<file path="src/rtl/uart_rx_fifo.sv">
// uart_rx_fifo: 8N1 UART receiver feeding a byte FIFO with sticky overrun/framing error flags
module uart_rx_fifo #(
  parameter int CLKS_PER_BIT = 434,
  parameter int FIFO_AW = 3
) (
  input  logic               clk,
  input  logic               rst,
  input  logic               rx,
  input  logic               rd_en,
  input  logic               clear_err,
  output logic [7:0]         rx_byte,
  output logic               rx_ready,
  output logic [FIFO_AW:0]   rx_count,
  output logic               overrun,
  output logic               frame_err
);
  localparam int CW = $clog2(CLKS_PER_BIT);
  localparam int DEPTH = 2 ** FIFO_AW;
  localparam logic [CW-1:0] HALF = CW'(CLKS_PER_BIT / 2 - 1);
  localparam logic [CW-1:0] FULL_BIT = CW'(CLKS_PER_BIT - 1);
  localparam logic [FIFO_AW:0] FULL_CNT = (FIFO_AW + 1)'(DEPTH);
  typedef enum logic [2:0] {IDLE, START, DATA, STOP, BRK} state_t;
  state_t state;
  logic s1, rxs;
  logic [CW-1:0] cnt;
  logic [2:0] idx;
  logic [7:0] shift;
  logic [7:0] mem [DEPTH];
  logic [FIFO_AW-1:0] wp, rp;
  logic stop_hit, push, ferr_ev, empty, full, do_pop, do_push, ovr_ev;
  always_comb begin
    stop_hit = state == STOP && cnt == FULL_BIT;
    push = stop_hit && rxs;
    ferr_ev = stop_hit && !rxs;
    empty = rx_count == '0;
    full = rx_count == FULL_CNT;
    do_pop = rd_en && !empty;
    do_push = push && (!full || do_pop);
    ovr_ev = push && full && !rd_en;
    rx_ready = !empty;
    rx_byte = empty ? 8'h00 : mem[rp];
  end
  always_ff @(posedge clk)
    if (!rst) {s1, rxs} <= 2'b11;
    else {s1, rxs} <= {rx, s1};
  always_ff @(posedge clk) begin
    if (!rst) begin
      state <= IDLE;
      cnt <= '0;
      idx <= '0;
      shift <= '0;
    end else begin
      case (state)
        IDLE: begin
          cnt <= '0;
          if (!rxs) state <= START;
        end
        START:
          if (cnt == HALF) begin
            cnt <= '0;
            idx <= '0;
            state <= rxs ? IDLE : DATA;
          end else cnt <= cnt + CW'(1);
        DATA:
          if (cnt == FULL_BIT) begin
            cnt <= '0;
            shift[idx] <= rxs;
            idx <= idx + 3'd1;
            if (idx == 3'd7) state <= STOP;
          end else cnt <= cnt + CW'(1);
        STOP:
          if (cnt == FULL_BIT) begin
            cnt <= '0;
            state <= rxs ? IDLE : BRK;
          end else cnt <= cnt + CW'(1);
        BRK: begin
          cnt <= '0;
          if (rxs) state <= IDLE;
        end
        default: state <= IDLE;
      endcase
    end
  end
  always_ff @(posedge clk)
    if (do_push) mem[wp] <= shift;
  always_ff @(posedge clk) begin
    if (!rst) begin
      wp <= '0;
      rp <= '0;
      rx_count <= '0;
      overrun <= 1'b0;
      frame_err <= 1'b0;
    end else begin
      if (do_push) wp <= wp + FIFO_AW'(1);
      if (do_pop) rp <= rp + FIFO_AW'(1);
      rx_count <= rx_count + {{FIFO_AW{1'b0}}, do_push} - {{FIFO_AW{1'b0}}, do_pop};
      overrun <= ovr_ev || (overrun && !clear_err);
      frame_err <= ferr_ev || (frame_err && !clear_err);
    end
  end
endmodule

</file>
<file path="config.mk">
export PLATFORM = asap7
export DESIGN_NAME = uart_rx_fifo
export DESIGN_NICKNAME = d
export VERILOG_FILES = /design/src/rtl/uart_rx_fifo.sv
export SDC_FILE = /design/constraint.sdc
export NUM_CORES = 1
export LEC_CHECK = 0
export ABC_AREA = 1
export BUFFER_PORTS_ARGS = -buffer_cell BUFx2_ASAP7_75t_R
export CORE_UTILIZATION = 56
export CORNER = BC
export DETAILED_ROUTE_END_ITERATION = 12
export PLACE_DENSITY = 0.76
export SYNTH_ARGS = -nofsm -noshare
export SYNTH_HDL_FRONTEND = slang
export SYNTH_SLANG_ARGS = --single-unit
</file>
<file path="constraint.sdc">
# times in ps, capacitances in fF
create_clock -name clk -period 601 [get_ports clk]
set_input_delay 120.2 -clock clk [delete_from_list [all_inputs] [get_ports clk]]
set_output_delay 120.2 -clock clk [all_outputs]
set_load 10 [all_outputs]
</file>
* Yosys cells after proc, flatten, opt, wreduce, memory -nomap -nowiden
Memory sizes are Yosys's and may differ from the RTL's. A register that Yosys moved wholly into a read port is not among the register bits.
Index checks and enable logic that the tools add are counted.
** Storage, ports and cells
- Output and inout bits :: 15
- Memory bits (writable) :: 64
- Register bits :: 37
- Memories :: 1
- Word-level logic and storage cells :: 84
** Operators by class
- Muxes and demuxes :: 23
- $add $sub $neg :: 6
- Magnitude comparators :: 2
- Reductions and logical operators :: 27
- Equality and inequality tests :: 14
** Memories
- mem :: depth 8, width 8, rd ports 1, clocked after Yosys merged registers in 1, wr ports 1, line 28 : logic [7:0] mem [DEPTH];
** Operator list (count)
- two-way mux 3 bit :: 11
- case mux 9 bit (3 select lines) :: 1
- two-way mux 9 bit :: 2
- case mux 3 bit (5 select lines) :: 1
- logical AND 1 bit :: 10
- inequality test 2 bit, second input constant :: 5
- adder 3 x 1 -> 3 bit, second input constant :: 3
- adder 9 x 1 -> 9 bit, second input constant :: 1
- equality test 9 x 8 -> 1 bit, second input constant :: 1
- equality test 9 bit, second input constant :: 1
- bitwise mux 8 bit :: 1
- two-way mux 8 bit :: 1
- equality test 3 x 2 -> 1 bit, second input constant :: 2
- equality test 3 bit, second input constant :: 2
- case mux 3 bit (2 select lines) :: 1
- AND reduction 6 bit :: 1
- logical NOT 1 bit :: 5
- adder 4 x 1 -> 4 bit :: 1
- equality test 4 bit, second input constant :: 1
- logical NOT 4 bit :: 1
- less-than comparator 3 x 4 -> 1 bit, second input constant :: 1
- OR reduction 2 bit :: 2
- subtractor 4 x 1 -> 4 bit :: 1
- demux 1 bit (select 3 bit) :: 1
- 11 further kinds :: 15

* Depth between registers and ports, before layout
Gate-level depths: netlist (run 1).
- Depth after elaboration :: 7
- Depth in mapped cells :: 13
- Depth with buffers taken out :: 12

* Worst setup path after synthesis (run 1)
No wires, ideal clock.
- Kind :: flip-flop to output port
- From :: reg with a tool-made name
- To :: out rx_byte[5]
- Required time :: 480.8 ps
- Arrival :: 175.6 ps
- Stages on the path, launching flop included :: 8
- Setup slack :: 305.2 ps
- Cell sequence :: DFFHQNx1 BUFx2 INVx1 BUFx2 AO21x1 AO21x1 AO21x1 AOI21x1
** RTL lines
- end, declared :: line 11 : output logic [7:0] rx_byte,

==> results of run 1 <==
==> layout make-up <==
cell class | count | area [µm²]
fill | 633 | 48.78
inverter | 54 | 2.449
tap | 82 | 2.391
timing repair buffer | 20 | 1.473
sequential | 104 | 30.33
multi-input combinational | 381 | 36.54
clock buffer | 15 | 2.974
==> routing by layer <==
metal	routed length, µm	vias to the layer above	track usage [%]
M1	-	1874	-
M2	479	2423	18.67
M3	555	171	16.24
M4	85	5	3.222
M5	8	0	1.183
M6	0	0	0
M7	0	-	0
==> path summary, 6_finish.rpt <==
kind          startpoint     endpoint  slack [ps]  depth (start not counted)
min                   s1          rxs          32                          1
max             register   rx_byte[2]         168                          7
min reg2reg           s1          rxs          32                          1
max reg2reg  rx_count[2]  rx_count[1]         315                         11
==> cell families after synthesis <==
logic type / count (synthesis)
simple gates: 176
xor+xnor: 3
compound gates: 201
fa+ha+maj: 1
buf+inv: 85
flops: 104
==> registers in the layout, summed over array words and instances, names as in the netlist, named ones only <==
signal     flops
state          3
rp             3
cnt            9
wp             3
s1             1
rx_count       4
frame_err      1
idx            3
overrun        1
mem           64
rxs            1
shift          8
==> power breakdown <==
part	switching (mW)	internal (mW)	total (mW)	leakage [nW]
Combinational	0.170	0.0821	0.252	30.7
Clock	0.0875	0.137	0.225	2.78
Sequential	0.0128	0.272	0.285	14.4
Total	0.270	0.492	0.762	47.9
==> per-stage QoR <==
step	hold slack, ps	setup WS, ps	util, %	power [mW]
floorplan	30.38	305.2	-	0.5148
global placement	30.78	233.3	58.57	0.5472
detailed placement	32.14	229.4	58.57	0.5495
CTS	32.80	173.3	60.95	0.7655
global route	34.44	154.4	60.95	0.7812
finish	32.17	167.9	60.95	0.7620
==> layout by cell type, fill, tap and decap left out, drive strengths merged <==
master / netlist / routed
AOI211: 1 / 1
BUF: 31 / 35
XOR2: 3 / 3
NAND3: 2 / 2
OA211: 1 / 1
AOI221: 1 / 1
FA: 1 / 1
AO32: 1 / 1
NOR3: 3 / 3
AO21: 158 / 158
AOI21: 25 / 25
AND4: 3 / 3
OR2: 1 / 1
AND2: 14 / 14
NAND2: 29 / 29
DFFHQN: 104 / 104
AND3: 27 / 27
OAI21: 3 / 3
OR4: 3 / 3
INV: 54 / 54
AOI22: 1 / 1
OA21: 10 / 10
NOR2: 94 / 94
==> worst reg2reg max path, delay by kind of cell (launching register included) <==
| family | cells | stage delay (ps) |
|---|---|---|
| buffers and inverters | 4 | 51 |
| adders and majority gates | 1 | 34 |
| DFF | 1 | 55 |
| and+or+nand+nor | 5 | 122 |
| AOI/OAI and AO/OA | 1 | 18 |
==> results.cfg, run 1 <==
[worst_setup_path]
slowest_stage = INVx1
crit_top_cell = AO21x1
setup.worst_path.class = reg -> out
critPathMaxFanout = 33
critPathRequiredTime_ps = 481
slowest_delay_ps = 74
cp_cell_sequence = BUFx3, INVx1, AO21x1, AO21x1, AO21x1, AOI21x1, BUFx2
startpoint_type = register
cp.buffers_inverters = 3
end_kind = output port
arrival_ps = 313
critPathTopFamily = buffers and inverters

[clock_tree]
cts_buffer_depth = 2
cts_buffers = 9
clock-root-buffer = BUFx4
clk_pin_slew_ps = 22
cts_resized = 0
ctsHoldBuffers = 0
cts_sinks = 104
cts.htree.levels = 3
cts_tree = built
insertion_delay_ps = 50
postCtsSetupBuffers = 0

[synthesis]
synth_warnings = 1
avgSynthCellArea_um2 = 0.1265
synth-xor-area-share_pct = 0.6671
synth_common_cells = 148 x AO21x1, 104 x DFFHQNx1, 89 x NOR2x1, 50 x INVx1, 27 x AND3x1
yosysSeqAreaShare_pct = 42.05
yosys_register_bits = 104
synth_most_common_cell = AO21x1
synthArstFlopShare_pct = 0
synthSimpleGateAreaFrac_pct = 23.35
synth_cell_types = 34
yosysTopAreaCell = DFFHQNx1
syn_inst = 570
synth-compound-area-share_pct = 26.36
ys.flop_type = DFFHQNx1
synth_area_um2 = 72.13
synthTopCellsByArea = DFFHQNx1 42%, AO21x1 18%, NOR2x1 11%
synth_top_area_share_pct = 42.05
synth_comb_area_leader = compound AO/OA/AOI/OAI gates
syn_nets = 576
synth_fa_ha_area_share_pct = 0.2830

[floorplan]
die_w_um = 13.35
dieArea_um2 = 178.2
boundaryPins = 20
fp.dieH_um = 13.35
rows = 41
initial_core_util_pct = 57.73
core_area_um2 = 124.9

[drt]
drcViolationCount = 0
via_count = 4473
wl_per_cell_um = 1.721
vias_per_cell = 6.819
drtAntennaViolNets = 0
first_pass_iters = 4
drt_wl_total_um = 1129
drt_iter0_markers = 62

[cells_and_area]
instances_no_fill = 656
syn2layout_area_growth_pct = 5.579
diodes = 0
layout-drive-gt1-share_pct = 16.03
nets = 576
design_area_um2 = 76.15

[sta]
worst_pin_slew_ps = 155.2
slew_violations = 0
slew_headroom_pct = 51.50
rsz0062_at_grt = false
fin_setup_tns_ps = 0
layout_worst_path_cycle_share_pct = 72.07
finalCriticalPeriod_ps = 433.1
max_freq_mhz = 2309
hold_violations = 0
setup_viol_count_final = 0
finClkSkew_ps = 3.718

[hold_path]
hold_path.class = reg -> reg

[place]
gp_congestion = 0.5211
place_hpwl_um = 825.3
port_buffers = 19
place_area_um2 = 73.18
dp_cells = 641

[global_routing]
grt_pass1_vias = 4139
grt_overflow_total = 0
grt_first_pass_wirelength_um = 1887
grt.total_usage_pct = 8.058
grt_max_degree = 34

[run_status]
outcome = completed

[run]
maxCapViolCount = 0

[pwr]
p_leak_nw = 47.92
vdd_drop_max_mv = 6.877
p_per_area_mw_per_mm2 = 10010
(Power assumes the default switching activity.)
==> run 2: changes to the inputs <==
PLACE_DENSITY = 0.79   (was 0.76)
clock period = 360 ps   (was 601 ps; I/O delays follow)
==> run 2 against run 1 <==
Final cell count grew 0.76%. Routed wire length rose by 8.7%. Clock power up 28%. Sequential share of layout area grew 0.16 points. Flip-flop and latch count unchanged. Die area is the same. Register-to-register slack lost 220 ps. Core utilization down 0.25 points.
==> results.cfg, run 2 (synthesis results as in run 1) <==
[run_status]
outcome = completed

[global_routing]
grt.total_usage_pct = 8.695
grt_first_pass_wirelength_um = 1995
grt_overflow_total = 0
grt_max_degree = 33
grt_pass1_vias = 4293

[worst_setup_path]
crit_top_cell = AO21x1
slowest_delay_ps = 50
end_kind = output port
critPathMaxFanout = 25
reg2regPathDepth = 9
critPathRequiredTime_ps = 288
slowest_stage = INVx1
r2r-start = cnt[2]
startpoint_type = register
rr_endpoint = mem[2][3]
rrSetupSlack_ps = 99
cp_cell_sequence = INVx1, BUFx3, AO21x1, AO21x1, AOI21x1, BUFx2
setup.worst_path.class = reg -> out
arrival_ps = 254

[clock_tree]
cts_buffers = 9
cts.htree.levels = 3
insertion_delay_ps = 51
postCtsSetupBuffers = 0
clk_pin_slew_ps = 23
ctsHoldBuffers = 0
clock-root-buffer = BUFx4
cts_buffer_depth = 2
cts_sinks = 104
cts_tree = built
cts_resized = 0

[hold_path]
min_to = rxs
min-delay-start = s1
hold_path.class = reg -> reg
whs_path_depth = 1

[place]
port_buffers = 19
dpl_worst_slack_ps = 93.02
gp_congestion = 0.5790
place_hpwl_um = 875.9

[sta]
setup_viol_count_final = 0
finClkSkew_ps = 3.638
slew_violations = 0
worst_pin_slew_ps = 127.6
max_freq_mhz = 3067
slew_headroom_pct = 60.11
fin_setup_tns_ps = 0
layout_worst_path_cycle_share_pct = 90.57
hold_violations = 0
fin_ws_ps = 33.93
finalCriticalPeriod_ps = 326.1
rsz0062_at_grt = false

[pwr]
p_per_area_mw_per_mm2 = 15680
p_leak_nw = 47.26
power_frac_comb_pct = 36.0
vdd_drop_max_mv = 15.61
p_seq_share_pct = 39.7
clockPowerShare_pct = 24.3
p_int_mw = 0.7206
netSwitchingPower_mw = 0.4685
p_sw_share_pct = 39.40

[cells_and_area]
layout-drive-gt1-share_pct = 16.75
syn2layout_area_growth_pct = 5.155
largest_reg_flops = 64
final_common_cell = AO21x1
nets = 580
diodes = 0
largest-register = mem
most-common-layout-cells = 148 x AO21x1, 104 x DFFHQNx1, 89 x NOR2x1
reg.largest.list = mem x64, cnt x9, shift x8

[run]
maxCapViolCount = 0

[drt]
drt_wl_total_um = 1227
vias_per_cell = 6.917
drt_iter0_markers = 118
via_count = 4572
first_pass_iters = 4
drtAntennaViolNets = 0
wl_per_cell_um = 1.856
drcViolationCount = 0

[floorplan]
die_w_um = 13.35
initial_core_util_pct = 57.73
dieArea_um2 = 178.2
fp.dieH_um = 13.35
rows = 41
boundaryPins = 20
core_area_um2 = 124.9
run 2: cell count changes in the layout (fill, tap and decap cells not counted):
cell,before,now
BUFx24,4,1
BUFx3,1,5
INVx6,0,2
INVx5,0,1
CKINVDCx5p33,0,1
BUFx2,20,19
INVx3,0,1
run 2: metrics by stage:
| stage | cell area (µm²) | util [%] | hold WS (ps) | instances | power [mW] |
|---|---|---|---|---|---|
| final | 75.85 | 60.71 | 32.35 | 661 | 1.189 |
| after global routing | 75.85 | 60.71 | 30.22 | 661 | 1.220 |
| after CTS | 75.85 | 60.71 | 31.57 | 661 | 1.193 |
| after detailed placement | 73.53 | 58.85 | 31.92 | 645 | 0.9199 |
| after global placement | 73.53 | 58.85 | 30.69 | 645 | 0.9162 |
| after floorplan | 72.13 | - | 30.38 | 570 | 0.8594 |
run 2: how the worst max path moves through the flow:
| stage | start | to | slack (ps) | depth (start not counted) |
|---|---|---|---|---|
| 3_3_place_gp | register | rx_byte[2] | 96 | 6 |
| 3_5_place_dp | register | rx_byte[2] | 93 | 6 |
| 2_1_floorplan | rx_count[2] | rx_count[1] | 91 | 12 |
| 4_1_cts | register | rx_byte[2] | 36 | 6 |
| 6_report | register | rx_byte[2] | 34 | 6 |
| 5_1_grt | register | rx_byte[2] | 22 | 6 |
run 2: critical path: cells and delay by family, from the launching register on:
| family | cells | cell delay [ps] |
|---|---|---|
| DFF | 1 | 42 |
| buffers and inverters | 3 | 114 |
| AOI/OAI and AO/OA | 3 | 42 |
run 2: final cells by class:
class,count,area [µm²]
clock buffer,11,1.589
clock inverter,5,0.7290
fill,636,49.09
inverter,54,2.449
multi-input combinational,381,36.54
sequential,104,30.33
tap,82,2.391
timing repair buffer,24,1.823
run 2: per-layer routing:
metal	share of wire [%]	vias up	wire, µm	GRT usage (%)
M7	0	-	0	0
M6	0	0	0	0
M5	0.98	0	12	1.600
M4	9.1	9	112	3.177
M3	50	198	612	17.75
M2	40	2481	490	19.84
M1	-	1884	-	-
run 2: power by group through the flow:
stage	Clock [mW]	Combinational [mW]	Sequential (mW)
after floorplan	0	0.371	0.489
after global routing	0.302	0.444	0.474
after CTS	0.291	0.429	0.473
after global placement	0	0.425	0.491
after detailed placement	0	0.429	0.491
final	0.289	0.428	0.472
==> run 3: changes to the inputs <==
CELL_PAD_IN_SITES_DETAIL_PLACEMENT = 1   (was default)
CELL_PAD_IN_SITES_GLOBAL_PLACEMENT = 2   (was default)
CORE_UTILIZATION = 37   (was 56)
PLACE_DENSITY = 0.78   (was 0.79)
==> run 3 against run 2 <==
Sequential power is essentially flat. Non-clock buffer count is the same. Sequential share of layout area shrank 0.24 points. Clock skew is essentially flat. Via count shrank 0.68%. Critical endpoint is now rx_byte[4].
==> results.cfg, run 3 (synthesis results as in run 1) <==
[sta]
fin_ws_ps = 24.05
fin_setup_tns_ps = 0
finalCriticalPeriod_ps = 335.9
hold_violations = 0
slew_headroom_pct = 51.58
max_freq_mhz = 2977
rsz0062_at_grt = false
finClkSkew_ps = 3.592
slew_violations = 0
worst_pin_slew_ps = 154.9
layout_worst_path_cycle_share_pct = 93.32
setup_viol_count_final = 0

[place]
dp_cells = 665
place_hpwl_um = 966.9
place_area_um2 = 74.11
gp_congestion = 0.5419
dpl_worst_slack_ps = 82.97
port_buffers = 19

[cells_and_area]
layout-drive-gt1-share_pct = 16.75
most-common-layout-cells = 148 x AO21x1, 104 x DFFHQNx1, 89 x NOR2x1
syn2layout_area_growth_pct = 5.782
fillers = 1172
nets = 580
reg.largest.list = mem x64, cnt x9, shift x8
final_common_cell = AO21x1
diodes = 0
instances_no_fill = 681
largest-register = mem
design_area_um2 = 76.30
largest_reg_flops = 64
final_core_util_pct = 39.77

[run_status]
outcome = completed

[worst_setup_path]
end_kind = output port
rrSetupSlack_ps = 98
crit_path_end = rx_byte[4]
critPathMaxFanout = 29
reg2regPathDepth = 8
critPathRequiredTime_ps = 288
setup.worst_path.class = reg -> out
rr_endpoint = mem[2][5]
startpoint_type = register
arrival_ps = 264
cp_cell_sequence = INVx1, AO21x1, AO21x1, AO21x1, AOI21x1, BUFx2
slowest_delay_ps = 56
r2r-start = cnt[0]
slowest_stage = INVx1
crit_top_cell = AO21x1

[clock_tree]
ctsHoldBuffers = 0
cts_buffers = 9
cts_resized = 0
clk_pin_slew_ps = 23
insertion_delay_ps = 50
cts_sinks = 104
postCtsSetupBuffers = 0
cts.htree.levels = 3
cts_buffer_depth = 2
cts_tree = built
clock-root-buffer = BUFx4

[drt]
drcViolationCount = 0
wl_per_cell_um = 1.987
m3_length_um = 668
route.m4.wl_um = 58
drtAntennaViolNets = 0
m2_length_um = 611
first_pass_iters = 2
vias_per_cell = 6.668
via_count = 4541
drt_wl_total_um = 1353
drt_iter0_markers = 94

[floorplan]
initial_core_util_pct = 37.60
core_area_um2 = 191.8
die_w_um = 15.96
fp.dieH_um = 15.96
boundaryPins = 20
rows = 51
dieArea_um2 = 254.8

[pwr]
p_leak_nw = 47.33
p_per_area_mw_per_mm2 = 15780
vdd_drop_max_mv = 5.829

[hold_path]
hold_path.class = reg -> reg
min-delay-start = s1

[global_routing]
grt_pass1_vias = 4522
grt_first_pass_wirelength_um = 2202
grt_overflow_total = 0
grt.total_usage_pct = 6.580
grt_max_degree = 33

[run]
maxCapViolCount = 0
run 3: worst min-delay path by stage:
stage           to  slack (ps)  cells after the start
2_1_floorplan  rxs          30                      1
3_3_place_gp   rxs          31                      1
3_5_place_dp   rxs          31                      1
4_1_cts        rxs          31                      1
5_1_grt         s1          32                      2
6_report       rxs          32                      1
run 3: final cells by class:
class / count / area [µm²] / area share, %
multi-input combinational: 381 / 36.54 / 47.89
sequential: 104 / 30.33 / 39.75
clock inverter: 2 / 0.1750 / 0.2293
inverter: 54 / 2.449 / 3.210
tap: 102 / 2.974 / 3.898
clock buffer: 14 / 2.012 / 2.637
timing repair buffer: 24 / 1.823 / 2.389
run 3: worst max-delay path: cells and delay by family (launching register included):
| kind | cells | cell delay (ps) |
|---|---|---|
| DFF | 1 | 42 |
| buffers and inverters | 2 | 84 |
| AOI/OAI and AO/OA | 4 | 77 |
run 3: stage by stage:
step | hold WS [ps] | power (mW)
after floorplan | 30.38 | 0.8594
after global placement | 30.67 | 0.9248
after detailed placement | 30.87 | 0.9279
after CTS | 31.46 | 1.212
after global routing | 31.98 | 1.238
final | 31.57 | 1.204
run 3: metal layers:
| layer | part of all wire [%] | track usage, % |
|---|---|---|
| M7 | 0 | 0 |
| M2 | 45 | 15.37 |
| M5 | 1.1 | 1.366 |
| M6 | 0 | 0 |
| M3 | 49 | 13.39 |
| M4 | 4.3 | 1.784 |
run 3: report_power, final:
part	internal (mW)	switching (mW)	total [mW]
Combinational	0.138	0.294	0.432
Sequential	0.455	0.0179	0.473
Clock	0.148	0.151	0.299
